### src/rtl/iot_pkg.sv
// Shared constants, FSM state type and Gray encoder for the IoT byte transmitter.
package iot_pkg;
    localparam int BYTE_W         = 8;
    localparam int WORD_W         = 128;
    localparam int BYTES_PER_WORD = 16;
    localparam logic [2:0] FN_GRAY = 3'b001;

    typedef enum logic {IDLE, SEND} state_t;

    // Inverse of the receiver's Gray-to-binary conversion.
    function automatic logic [WORD_W-1:0] gray_enc(input logic [WORD_W-1:0] w);
        return w ^ (w >> 1);
    endfunction
endpackage

### src/rtl/iot_byte_tx_if.sv
// Upstream word handshake plus the receiver-facing byte interface.
interface iot_byte_tx_if;
    import iot_pkg::*;

    logic              word_valid;
    logic              word_ready;
    logic [WORD_W-1:0] word_in;
    logic [2:0]        fn_in;
    logic              busy;
    logic              in_en;
    logic [BYTE_W-1:0] iot_in;
    logic [2:0]        fn_sel;

    modport slave  (input  word_valid, word_in, fn_in, busy,
                    output word_ready, in_en, iot_in, fn_sel);
    modport master (output word_valid, word_in, fn_in, busy,
                    input  word_ready, in_en, iot_in, fn_sel);
endinterface

### src/rtl/iot_word_fifo.sv
// Synchronous word FIFO; pointers carry an extra wrap bit to tell full from empty.
module iot_word_fifo #(
    parameter int DEPTH = 4,
    parameter int WIDTH = 131
) (
    input  logic             clk,
    input  logic             rst,
    input  logic             push,
    input  logic             pop,
    input  logic             clr,
    input  logic [WIDTH-1:0] din,
    output logic             full,
    output logic             empty,
    output logic [WIDTH-1:0] head
);
    localparam int AW = $clog2(DEPTH);

    logic [AW:0]      wr_ptr;
    logic [AW:0]      rd_ptr;
    logic [WIDTH-1:0] mem [DEPTH];

    assign empty = (wr_ptr == rd_ptr);
    assign full  = (wr_ptr[AW] != rd_ptr[AW]) && (wr_ptr[AW-1:0] == rd_ptr[AW-1:0]);
    assign head  = mem[rd_ptr[AW-1:0]];

    always_ff @(posedge clk or posedge rst) begin
        if (rst) begin
            wr_ptr <= '0;
            rd_ptr <= '0;
        end else if (clr) begin
            wr_ptr <= '0;
            rd_ptr <= '0;
        end else begin
            if (push && !full)
                wr_ptr <= wr_ptr + (AW+1)'(1);
            if (pop && !empty)
                rd_ptr <= rd_ptr + (AW+1)'(1);
        end
    end

    // Storage needs no reset; only slots between the pointers are ever read.
    always_ff @(posedge clk) begin
        if (push && !full && !clr)
            mem[wr_ptr[AW-1:0]] <= din;
    end
endmodule

### src/rtl/iot_byte_tx.sv
// Buffers 128-bit words, optionally Gray-encodes them and streams each as 16
// MSB-first bytes to the IoT receiver, honouring its busy back-pressure.
module iot_byte_tx
    import iot_pkg::*;
#(
    parameter int DEPTH = 4,
    parameter int CNT_W = 16
) (
    input  logic             clk,
    input  logic             rst,
    iot_byte_tx_if.slave     bus,
    input  logic             flush,
    output logic             done,
    output logic [CNT_W-1:0] tx_count
);
    state_t              state;
    logic [WORD_W-1:0]   shreg;
    logic [3:0]          byte_idx;
    logic                fifo_full;
    logic                fifo_empty;
    logic                push;
    logic                pop;
    logic                consumed;
    logic                last_byte;
    logic [WORD_W+2:0]   fifo_head;
    logic [2:0]          head_fn;
    logic [WORD_W-1:0]   next_word;

    assign bus.word_ready = !fifo_full;
    assign push      = bus.word_valid && !fifo_full && !flush;
    assign consumed  = bus.in_en && !bus.busy;
    assign last_byte = (byte_idx == 4'(BYTES_PER_WORD - 1));
    assign pop       = !flush && !fifo_empty &&
                       ((state == IDLE) || (state == SEND && consumed && last_byte));
    assign head_fn   = fifo_head[WORD_W+2:WORD_W];
    assign next_word = (head_fn == FN_GRAY) ? gray_enc(fifo_head[WORD_W-1:0])
                                            : fifo_head[WORD_W-1:0];

    iot_word_fifo #(.DEPTH(DEPTH), .WIDTH(WORD_W + 3)) u_fifo (
        .clk   (clk),
        .rst   (rst),
        .push  (push),
        .pop   (pop),
        .clr   (flush),
        .din   ({bus.fn_in, bus.word_in}),
        .full  (fifo_full),
        .empty (fifo_empty),
        .head  (fifo_head)
    );

    // A pop at the last byte reloads the shift register at the same edge, so
    // back-to-back words stream with in_en held high.
    always_ff @(posedge clk or posedge rst) begin
        if (rst) begin
            state      <= IDLE;
            shreg      <= '0;
            byte_idx   <= '0;
            bus.in_en  <= 1'b0;
            bus.iot_in <= '0;
            bus.fn_sel <= '0;
            done       <= 1'b0;
            tx_count   <= '0;
        end else begin
            done <= 1'b0;
            if (flush) begin
                state     <= IDLE;
                bus.in_en <= 1'b0;
                byte_idx  <= '0;
            end else if (pop) begin
                shreg      <= next_word;
                bus.iot_in <= next_word[WORD_W-1 -: BYTE_W];
                bus.fn_sel <= head_fn;
                byte_idx   <= '0;
                bus.in_en  <= 1'b1;
                state      <= SEND;
                if (state == SEND) begin
                    done     <= 1'b1;
                    tx_count <= tx_count + CNT_W'(1);
                end
            end else if (state == SEND && consumed) begin
                if (last_byte) begin
                    state     <= IDLE;
                    bus.in_en <= 1'b0;
                    done      <= 1'b1;
                    tx_count  <= tx_count + CNT_W'(1);
                end else begin
                    shreg      <= shreg << BYTE_W;
                    bus.iot_in <= shreg[WORD_W-BYTE_W-1 -: BYTE_W];
                    byte_idx   <= byte_idx + 4'd1;
                end
            end
        end
    end
endmodule

### src/flat_wrapper.sv
// flat-port wrapper written by rule: the top's interface ports become plain ports
module iot_byte_tx_flat import iot_pkg::*;
#(
    parameter int DEPTH = 4,
    parameter int CNT_W = 16
)
  (clk, rst, flush, done, tx_count, bus_word_valid, bus_word_in, bus_fn_in, bus_busy, bus_word_ready, bus_in_en, bus_iot_in, bus_fn_sel);
  iot_byte_tx_if bus_i ();
  input  logic clk;
  input  logic rst;
  input  logic flush;
  output logic done;
  output logic [CNT_W-1:0] tx_count;
  input wire logic [$bits(bus_i.word_valid)-1:0] bus_word_valid;
  input wire logic [$bits(bus_i.word_in)-1:0] bus_word_in;
  input wire logic [$bits(bus_i.fn_in)-1:0] bus_fn_in;
  input wire logic [$bits(bus_i.busy)-1:0] bus_busy;
  output wire logic [$bits(bus_i.word_ready)-1:0] bus_word_ready;
  output wire logic [$bits(bus_i.in_en)-1:0] bus_in_en;
  output wire logic [$bits(bus_i.iot_in)-1:0] bus_iot_in;
  output wire logic [$bits(bus_i.fn_sel)-1:0] bus_fn_sel;
  assign bus_i.word_valid = bus_word_valid;
  assign bus_i.word_in = bus_word_in;
  assign bus_i.fn_in = bus_fn_in;
  assign bus_i.busy = bus_busy;
  assign bus_word_ready = bus_i.word_ready;
  assign bus_in_en = bus_i.in_en;
  assign bus_iot_in = bus_i.iot_in;
  assign bus_fn_sel = bus_i.fn_sel;
  iot_byte_tx #(.DEPTH(DEPTH), .CNT_W(CNT_W)) u_core (.clk(clk), .rst(rst), .bus(bus_i), .flush(flush), .done(done), .tx_count(tx_count));
endmodule
### config.mk
export PLATFORM = asap7
export DESIGN_NAME = iot_byte_tx_flat
export DESIGN_NICKNAME = d
export VERILOG_FILES = /design/src/rtl/iot_pkg.sv /design/src/rtl/iot_byte_tx_if.sv /design/src/rtl/iot_word_fifo.sv /design/src/rtl/iot_byte_tx.sv /design/src/flat_wrapper.sv
export SDC_FILE = /design/constraint.sdc
export NUM_CORES = 1
export LEC_CHECK = 0
export BUFFER_PORTS_ARGS = -buffer_cell BUFx2_ASAP7_75t_R
export CAP_MARGIN = 10
export CORE_MARGIN = 3
export CORE_UTILIZATION = 50
export CORNER = WC
export CTS_CLUSTER_DIAMETER = 20
export CTS_CLUSTER_SIZE = 28
export DETAILED_ROUTE_END_ITERATION = 7
export GPL_TIMING_DRIVEN = 1
export HOLD_SLACK_MARGIN = 10.0
export PLACE_DENSITY_LB_ADDON = 0.25
export SLEW_MARGIN = 20
export SYNTH_ARGS = -nofsm -noshare
export SYNTH_HDL_FRONTEND = slang
export SYNTH_HIERARCHICAL = 1
export SYNTH_MINIMUM_KEEP_SIZE = 0
export SYNTH_SLANG_ARGS = --single-unit
### constraint.sdc
# times in ps, capacitances in fF
create_clock -name clk -period 850 [get_ports clk]
set_input_delay 42.5 -clock clk [delete_from_list [all_inputs] [get_ports clk]]
set_output_delay 42.5 -clock clk [all_outputs]
set_load 2 [all_outputs]
==> flow_summary.ini, run 1 <==
[drt]
wl_m2_um = 4690
post_drt_wl_per_cell_um = 2.44
drt_iter0_drc = 1068
viasPerCell = 7.76
routed_wl_um = 11900
drc = 0
drtPass1Iterations = 4
wl_m3_um = 5700
ant_nets = 0
via_count = 37734
wl_m4_um = 1200

[critical_path]
path_class = reg2reg
crit_path_max_fanout = 55
r2r_start = u_core/u_fifo/rd_ptr[1]
required_ps = 967
startpoint = u_core/u_fifo/rd_ptr[1]
start_kind = flop
crit_path_end_kind = flop
crit_arrival_ps = 845

[yosys]
synth_area_um2 = 508
yosys.area_share.simple = 0.168
synth.distinct_cells = 38
synth_top_cell_area_share = 0.301
synth-seq-area-share = 0.419
synth_area_leaders = DFFHQNx1, AO21x1, DFFASRHQNx1
synth_largest_area_cell = DFFHQNx1
ys_ff_latch = 683
synth_xor_area_frac = 0.0468
synth_compound_area_frac = 0.265
yosys_warnings = 34
synth.avg_cell_area_um2 = 0.129
synth_comb_area_leader = compound AO/OA/AOI/OAI gates
synthAdderAreaFrac = 0
syn_inst = 3948

[grt]
grt_pass1_vias = 33013
grt_max_degree = 130
grt.total_usage = 0.0944
grt_pass1_wl_um = 18000
grt.overflow.total = 0

[place]
gp_congestion = 0.559
dp.cells = 4265
io_buffers = 165
hpwl_um = 7010

[power]
seqPwrFrac = 0.512
max-vdd-ir-drop_v = 0.00234
cellLeakagePower_nw = 6590
pwr-share-clk = 0.203
combPwrFrac = 0.285
swShare = 0.280
p_per_area_mw_per_mm2 = 3750
internal_power_w = 0.00152
switching_power_w = 0.000596

[worst_hold_path]
hp-class = in2reg
hold_start = flush

[floorplanning]
fp.dieArea_mm2 = 0.00143
io-pin-count = 166
die_w_um = 37.9
row_count = 117
start_util = 0.506
die_h_um = 37.9
core_area_mm2 = 0.00100

[cts]
tritoncts = built
cts_sinks = 683
clockRootBuffer = BUFx8
insertion_delay_ps = 153
post_cts.repair.setup_buffers = 0
clk_pin_slew_ps = 31
numCtsBuffers = 28
h-tree-depth = 1
clock_path_buffers = 3

[timing]
whs_ps = 20.4
finalMaxSlewViolations = 131
timing.fmax_mhz = 1370
slew_headroom = -0.329
setup-violations-final = 0
setup_tns_ps = 0
rsz0062_at_grt = no
worst_pin_slew_ps = 425
period_minus_slack_ps = 729
fin_skew_ps = 19.3
finalHoldViolCount = 0
post-route-period-util = 0.857

[layout]
layout.cells.non_filler = 4861
nFillCells = 5387
n_antenna_cell = 0
final_nets = 4690
layout-drive-gt1-share = 0.266
area_delta_synth_final_pct = 11.7

[job]
maxCapViolCount = 0

[run_status]
violations = slew limit
status = finished, violations left
==> repair_timing <==
| action | CTS | global route |
|---|---|---|
| hold buffers | 537 | 1 |
| endpoints found under the hold margin | 599 | 1 |
| resized for setup | 0 | 0 |
==> power by group through the flow <==
stage | sequential, W | clock, W | combinational, W
3_5_place_dp | 0.00111 | 0 | 0.000561
5_1_grt | 0.00110 | 0.000454 | 0.000634
4_1_cts | 0.00109 | 0.000434 | 0.000599
2_1_floorplan | 0.00110 | 0 | 0.000491
3_3_place_gp | 0.00111 | 0 | 0.000557
6_report | 0.00109 | 0.000432 | 0.000605
==> critical path, cell delays in order (launching register included) <==
cell	delay [ps]
DFFASRHQNx1	135
BUFx3	118
NOR2x1	46
AO21x1	40
AO21x1	50
INVx4	78
BUFx6f	75
AND4x1	59
XOR2x2	38
AO21x1	27
==> flip-flops by register name, indices dropped and copies added, names as in the netlist <==
name and count:
u_core/done 1, u_core/byte_idx 4, u_core/bus.iot_in 8, u_core/bus.fn_sel 3
u_core/shreg 120, u_core/state 1, u_core/u_fifo/mem 524, u_core/u_fifo/rd_ptr 3
u_core/tx_count 16, u_core/u_fifo/wr_ptr 3
==> per-stage QoR <==
| step | utilization | power (W) | worst slack, ps | area, um2 |
|---|---|---|---|---|
| floorplan | - | 0.00159 | 75.4 | 515 |
| global placement | 0.511 | 0.00167 | 153 | 513 |
| detailed placement | 0.512 | 0.00167 | 147 | 514 |
| CTS | 0.561 | 0.00212 | 130 | 564 |
| global route | 0.565 | 0.00218 | 101 | 568 |
| finish | 0.565 | 0.00213 | 121 | 568 |
==> cell usage after synthesis (all sizes together) <==
master	n
OR5	6
INV	467
OA21	6
NOR2	144
OAI21	12
DFFHQN	524
AO31	1
AO221	10
OA211	155
OR4	10
BUF	369
NAND2	143
NOR3	1
TIEHI	2
AND5	1
AND2	6
DFFASRHQN	159
OR3	17
XOR2	116
XNOR2	32
AND4	128
AOI211	89
OR2	3
AND3	489
AOI21	133
OA31	1
AO21	924
==> final cells by class <==
cell class / instances / area, um2 / area share
inverters: 467 / 20.8 / 0.0367
flip-flops and latches: 683 / 213 / 0.375
well taps: 293 / 8.54 / 0.0151
repair buffers: 788 / 63.9 / 0.113
clock inverters: 1 / 0.408 / 0.000719
multi-input cells: 2427 / 244 / 0.430
clock buffers: 43 / 9.89 / 0.0174
tie cells: 159 / 6.95 / 0.0123
==> layout by cell type (no fill, tap or decap), drive strengths merged <==
cell type / synthesis / final
AO21: 924 / 924
BUF: 369 / 831
DFFHQN: 524 / 524
AND3: 489 / 489
INV: 467 / 467
DFFASRHQN: 159 / 159
TIEHI: 2 / 159
OA211: 155 / 155
NOR2: 144 / 144
NAND2: 143 / 143
AOI21: 133 / 133
AND4: 128 / 128
XOR2: 116 / 116
AOI211: 89 / 89
XNOR2: 32 / 32
OR3: 17 / 17
OAI21: 12 / 12
OR4: 10 / 10
AO221: 10 / 10
OR5: 6 / 6
OA21: 6 / 6
AND2: 6 / 6
OR2: 3 / 3
CKINVDC: 0 / 1
NOR3: 1 / 1
AO31: 1 / 1
OA31: 1 / 1
AND5: 1 / 1
==> routing by layer <==
metal | global-route usage | share of wire | vias up
M1 | - | - | 14463
M2 | 0.237 | 0.40 | 20837
M3 | 0.188 | 0.48 | 2234
M4 | 0.0170 | 0.10 | 192
M5 | 0.0156 | 0.022 | 4
M6 | 0 | 0 | 4
M7 | 0 | 0.00042 | -
==> kinds of logic after synthesis <==
family / after synthesis
and+or+nand+nor: 948
xor gates and xnor gates: 148
AOI/OAI and AO/OA: 1331
other: 2
DFF: 683
buffers and inverters: 836
==> path summary, 6_finish.rpt <==
kind | endpoint | slack [ps] | cells after the start
setup reg to reg | u_core/shreg[42] | 121 | 9
max in group asynchronous | u_core/tx_count[11] | 551 | 9
min in group asynchronous | u_core/u_fifo/rd_ptr[1] | 45 | 7
setup / recovery | u_core/shreg[42] | 121 | 9
hold reg to reg | u_core/byte_idx[3] | 95 | 1
hold / removal | u_core/state | 20 | 5
Power figures use the tool's default switching activity.
==> run 2: changes to the inputs <==
--- a/config.mk
+++ b/config.mk
@@ -7,6 +7,8 @@
 export LEC_CHECK = 0
 export BUFFER_PORTS_ARGS = -buffer_cell BUFx2_ASAP7_75t_R
 export CAP_MARGIN = 10
+export CELL_PAD_IN_SITES_DETAIL_PLACEMENT = 0
+export CELL_PAD_IN_SITES_GLOBAL_PLACEMENT = 1
 export CORE_MARGIN = 3
 export CORE_UTILIZATION = 50
 export CORNER = WC
==> run 2 against run 1 <==
Effect of this change: the run now ends clean; sequential share of layout area decreased by 0.37 points; final cell count rose by 1.2%; via count about the same; non-clock buffer count increased by 51; maximum frequency shrank 3.7%.
==> flow_summary.ini, run 2 (synthesis gave the netlist of run 1 again) <==
[worst_hold_path]
hold_start = bus_word_in[0]
hp-class = in2reg
holdPathEnd = u_core/u_fifo/mem[0][0]
min_path_cells = 6

[timing]
setup_tns_ps = 0
whs_ps = 20.0
setup-violations-final = 0
finalWorstSetupSlack_ps = 93.4
rsz0062_at_grt = no
post-route-period-util = 0.890
period_minus_slack_ps = 757
fin_skew_ps = 19.3
finalHoldViolCount = 0
timing.fmax_mhz = 1320
finalMaxSlewViolations = 0
worst_pin_slew_ps = 268
slew_headroom = 0.162

[cts]
cts_sinks = 683
clk_pin_slew_ps = 32
h-tree-depth = 1
cts_resized = 0
insertion_delay_ps = 155
clockRootBuffer = BUFx8
clock_path_buffers = 3
post_cts.repair.setup_buffers = 0
numCtsBuffers = 28
tritoncts = built

[drt]
drtPass1Iterations = 4
wl_m4_um = 1060
ant_nets = 0
viasPerCell = 7.67
routed_wl_um = 11900
via_count = 37736
wl_m3_um = 5710
post_drt_wl_per_cell_um = 2.43
drt_iter0_drc = 893
wl_m2_um = 4860
drc = 0

[floorplanning]
core_area_mm2 = 0.00100
die_h_um = 37.9
start_util = 0.506
row_count = 117
fp.dieArea_mm2 = 0.00143
die_w_um = 37.9
io-pin-count = 166

[place]
placedInstanceArea_um2 = 514
dp_slack_ps = 129
hpwl_um = 7110
io_buffers = 165
gp_congestion = 0.562
dp.cells = 4274

[critical_path]
cp_cell_sequence = XOR2x2, OR3x2, INVx2, INVx1, AND3x1, AND3x1, AND2x4, BUFx6f, AO21x2, BUFx2
start_kind = flop
crit_arrival_ps = 880
critPathTopFamily = simple AND/OR/NAND/NOR gates
path_class = reg2reg
rr_worst_depth = 10
cpPeakStageDelay_ps = 132
r2r_start = u_core/u_fifo/rd_ptr[0]
crit_path_max_fanout = 50
required_ps = 973
cp.depth = 10
r2r_setup_slack_ps = 93
cp_common_cell = AND3x1
crit_path_end_kind = flop
critPathSlowestCell = DFFASRHQNx1
reg2reg_to = u_core/u_fifo/mem[3][82]
critPathBufInv = 4

[grt]
grt_pass1_wl_um = 18100
grt_max_degree = 95
grt.overflow.total = 0
grt.total_usage = 0.0949
grt_pass1_vias = 33199

[power]
p_per_area_mw_per_mm2 = 3710
max-vdd-ir-drop_v = 0.00207
cellLeakagePower_nw = 6740

[job]
maxCapViolCount = 0

[layout]
area_delta_synth_final_pct = 12.8
layout.cells.non_filler = 4917
final_cell_mix = AO21x1, BUFx2, DFFHQNx1
final_nets = 4741
largest_reg_flops = 524
layout-drive-gt1-share = 0.274
nFillCells = 5508
post-route-cell-area_um2 = 573
n_antenna_cell = 0
layout_commonest_cell = AO21x1

[run_status]
status = completed
-- run 2: changes by cell type in the layout (fill, tap and decap cells not counted) --
cell,previous run,this run
BUFx12f,3,6
BUFx16f,36,38
BUFx5,14,26
BUFx10,3,4
BUFx6f,28,24
CKINVDCx11,0,1
BUFx3,13,17
BUFx12,1,0
BUFx2,730,768
-- run 2: worst reg2reg max path, stage by stage (launching register included) --
cell	delay (ps)
DFFASRHQNx1	132
XOR2x2	71
OR3x2	53
INVx2	32
INVx1	23
AND3x1	70
AND3x1	70
AND2x4	77
BUFx6f	80
AO21x2	91
BUFx2	26
-- run 2: worst max path at each step --
stage / from / to / slack, ps
floorplan: rst / u_core/bus.fn_sel[0] / 75
global placement: u_core/u_fifo/rd_ptr[0] / u_core/bus.iot_in[7] / 142
detailed placement: u_core/u_fifo/rd_ptr[0] / u_core/u_fifo/mem[0][48] / 129
CTS: u_core/u_fifo/rd_ptr[0] / u_core/u_fifo/mem[3][81] / 108
global route: u_core/u_fifo/rd_ptr[0] / u_core/u_fifo/mem[3][77] / 74
finish: u_core/u_fifo/rd_ptr[0] / u_core/u_fifo/mem[3][82] / 93
-- run 2: area by class of cell --
class / instances / area (um2) / share of cell area
multi-input combinational: 2427 / 244 / 0.426
clock buffer: 47 / 9.93 / 0.0173
tie: 159 / 6.95 / 0.0121
clock inverter: 2 / 0.787 / 0.00137
timing repair buffer: 839 / 69.2 / 0.121
sequential: 683 / 213 / 0.372
inverter: 467 / 20.8 / 0.0363
tap: 293 / 8.54 / 0.0149
-- run 2: what timing repair did --
action / 4_1_cts / 5_1_grt
setup endpoints to repair: 0 / 0
hold endpoints to repair: 610 / 2
hold buffers: 567 / 2
-- run 2: metal layers --
layer / up-vias / share of wire / global-route usage
M1: 14571 / - / -
M2: 21019 / 0.41 / 0.238
M3: 1960 / 0.48 / 0.190
M4: 184 / 0.089 / 0.0165
M5: 2 / 0.025 / 0.0163
M6: 0 / 0 / 0
M7: - / 0 / 0
-- run 2: per-stage QoR --
step,power [W],utilization
floorplan,0.00159,-
finish,0.00213,0.571
global placement,0.00167,0.511
detailed placement,0.00167,0.512
global route,0.00219,0.571
CTS,0.00213,0.564
-- run 2: power by group --
| group | total, W | internal [W] | switching, W |
|---|---|---|---|
| clock network | 0.000435 | 0.000189 | 0.000246 |
| logic | 0.000606 | 0.000331 | 0.000270 |
| registers | 0.00109 | 0.00100 | 0.0000810 |
==> run 3: changes to the inputs <==
--- a/config.mk
+++ b/config.mk
@@ -18,6 +18,8 @@
 export GPL_TIMING_DRIVEN = 1
 export HOLD_SLACK_MARGIN = 10.0
 export PLACE_DENSITY_LB_ADDON = 0.25
+export RECOVER_POWER = 25
+export SETUP_SLACK_MARGIN = 5.0
 export SLEW_MARGIN = 20
 export SYNTH_ARGS = -nofsm -noshare
 export SYNTH_HDL_FRONTEND = slang
==> constraint.sdc (replaced) <==
# times in ps, capacitances in fF
create_clock -name clk -period 850 [get_ports clk]
set_input_delay 0 -clock clk [delete_from_list [all_inputs] [get_ports clk]]
set_output_delay 0 -clock clk [all_outputs]
set_load 2 [all_outputs]
==> run 3 against run 2 <==
Effect of this change: the run now ends with capacitance limit, slew limit unresolved; sequential share of layout area shrank 1.1 points; critical endpoint is now u_core/shreg[38]; global-route usage grew 0.18 points; wire length grew 1.5%; flip-flop and latch count is the same.
==> flow_summary.ini, run 3 (synthesis gave the netlist of run 1 again) <==
[run_status]
status = finished, violations left
violations = capacitance limit, slew limit

[cts]
clock_path_buffers = 3
tritoncts = built
numCtsBuffers = 28
cts_sinks = 683
clockRootBuffer = BUFx8
clk_pin_slew_ps = 35
h-tree-depth = 1
insertion_delay_ps = 156
post_cts.repair.setup_buffers = 0

[timing]
rsz0062_at_grt = no
post-route-period-util = 0.919
setup-violations-final = 0
slew_headroom = -1.70
period_minus_slack_ps = 782
finalHoldViolCount = 0
worst_pin_slew_ps = 864
timing.fmax_mhz = 1280
finalMaxSlewViolations = 186
fin_skew_ps = 20.9
setup_tns_ps = 0

[worst_hold_path]
hold_start = bus_word_valid
hp-class = in2reg
holdPathEnd = u_core/u_fifo/wr_ptr[2]
min_path_cells = 7

[drt]
routed_wl_um = 12100
ant_nets = 0
drc = 0
drt_iter0_drc = 954
via_count = 38646
viasPerCell = 7.49
post_drt_wl_per_cell_um = 2.35
drtPass1Iterations = 4

[critical_path]
crit_path_max_fanout = 83
path_class = reg2reg
crit_path_end_kind = flop
rr_worst_depth = 9
r2r_setup_slack_ps = 68
reg2reg_to = u_core/shreg[38]
r2r_start = u_core/u_fifo/rd_ptr[0]
crit_arrival_ps = 920
required_ps = 988
start_kind = flop

[floorplanning]
io-pin-count = 166
fp.dieArea_mm2 = 0.00143
row_count = 117
die_w_um = 37.9
die_h_um = 37.9
start_util = 0.506
core_area_mm2 = 0.00100

[grt]
grt.overflow.total = 0
grt.total_usage = 0.0966
grt_max_degree = 95
grt_pass1_vias = 34482
grt_pass1_wl_um = 18500

[power]
p_per_area_mw_per_mm2 = 3630
cellLeakagePower_nw = 6940
max-vdd-ir-drop_v = 0.00208

[layout]
layout-drive-gt1-share = 0.310
final_util = 0.587
layout_commonest_cell = BUFx2
n_antenna_cell = 0
final_nets = 4982
nFillCells = 5481
largest_reg_flops = 524
final_cell_mix = BUFx2, AO21x1, DFFHQNx1
area_delta_synth_final_pct = 16.1

[place]
io_buffers = 165
gp_congestion = 0.562
hpwl_um = 7110

[job]
maxCapViolCount = 1
run 3: changes by cell type in the layout (fill, tap and decap cells not counted):
cell,change
AO21x2,-1
BUFx2,+248
INVx2,-2
BUFx3,-3
AO21x1,+1
BUFx16f,-1
INVx4,-1
BUFx5,-2
BUFx12f,-1
INVx1,+3
run 3: worst max-delay path: stages, from the launching register on:
cell,delay [ps]
DFFASRHQNx1,128
BUFx2,125
XNOR2x2,93
AND3x1,39
OR2x2,40
AO21x1,64
INVx11,63
BUFx6f,83
AOI211x1,36
AO21x1,40
run 3: report_power, final:
part	switching (W)	total, W	internal, W
Sequential	0.0000812	0.00109	0.00100
Clock	0.000247	0.000437	0.000189
Combinational	0.000274	0.000621	0.000342
run 3: through the flow:
step	power, W	worst slack (ps)	std cells	hold WS [ps]	cell area, um2
finish	0.00215	68.5	5158	15.0	590
CTS	0.00215	108	5134	12.1	584
floorplan	0.00159	118	4105	-9.00	515
global route	0.00221	48.6	5158	12.4	590
detailed placement	0.00167	129	4274	44.9	514
global placement	0.00167	142	4270	44.8	514
run 3: worst max path at each step:
stage                                     endpoint                    start  cells past startpoint  slack, ps
after floorplan               u_core/bus.fn_sel[0]                      rst                      1        118
after global placement        u_core/bus.iot_in[7]  u_core/u_fifo/rd_ptr[0]                      8        142
after detailed placement  u_core/u_fifo/mem[0][48]  u_core/u_fifo/rd_ptr[0]                      9        129
after CTS                 u_core/u_fifo/mem[3][81]  u_core/u_fifo/rd_ptr[0]                     10        108
after global routing              u_core/shreg[38]  u_core/u_fifo/rd_ptr[0]                      9         49
final                             u_core/shreg[38]  u_core/u_fifo/rd_ptr[0]                      9         68
run 3: routing by layer:
layer	vias up	track usage	wire length, um	part of all wire
M1	15054	-	-	-
M2	21387	0.238	4870	0.40
M3	2020	0.196	5850	0.48
M4	185	0.0178	1080	0.089
M5	0	0.0165	300	0.025
M6	0	0	0	0
M7	-	0	0	0
run 3: timing repair:
action | in CTS | in global routing
hold buffers | 811 | 0
hold endpoints to repair | 614 | 0
resized for setup | 0 | 0
run 3: cell type report:
cell class,count,area [um2],area share
Clock buffer,47,9.93,0.0168
Clock inverter,2,0.787,0.00133
Inverter,467,20.7,0.0352
Multi-Input combinational cell,2427,244,0.413
Sequential cell,683,213,0.361
Tap cell,293,8.54,0.0145
Tie cell,159,6.95,0.0118
Timing Repair Buffer,1080,86.2,0.146
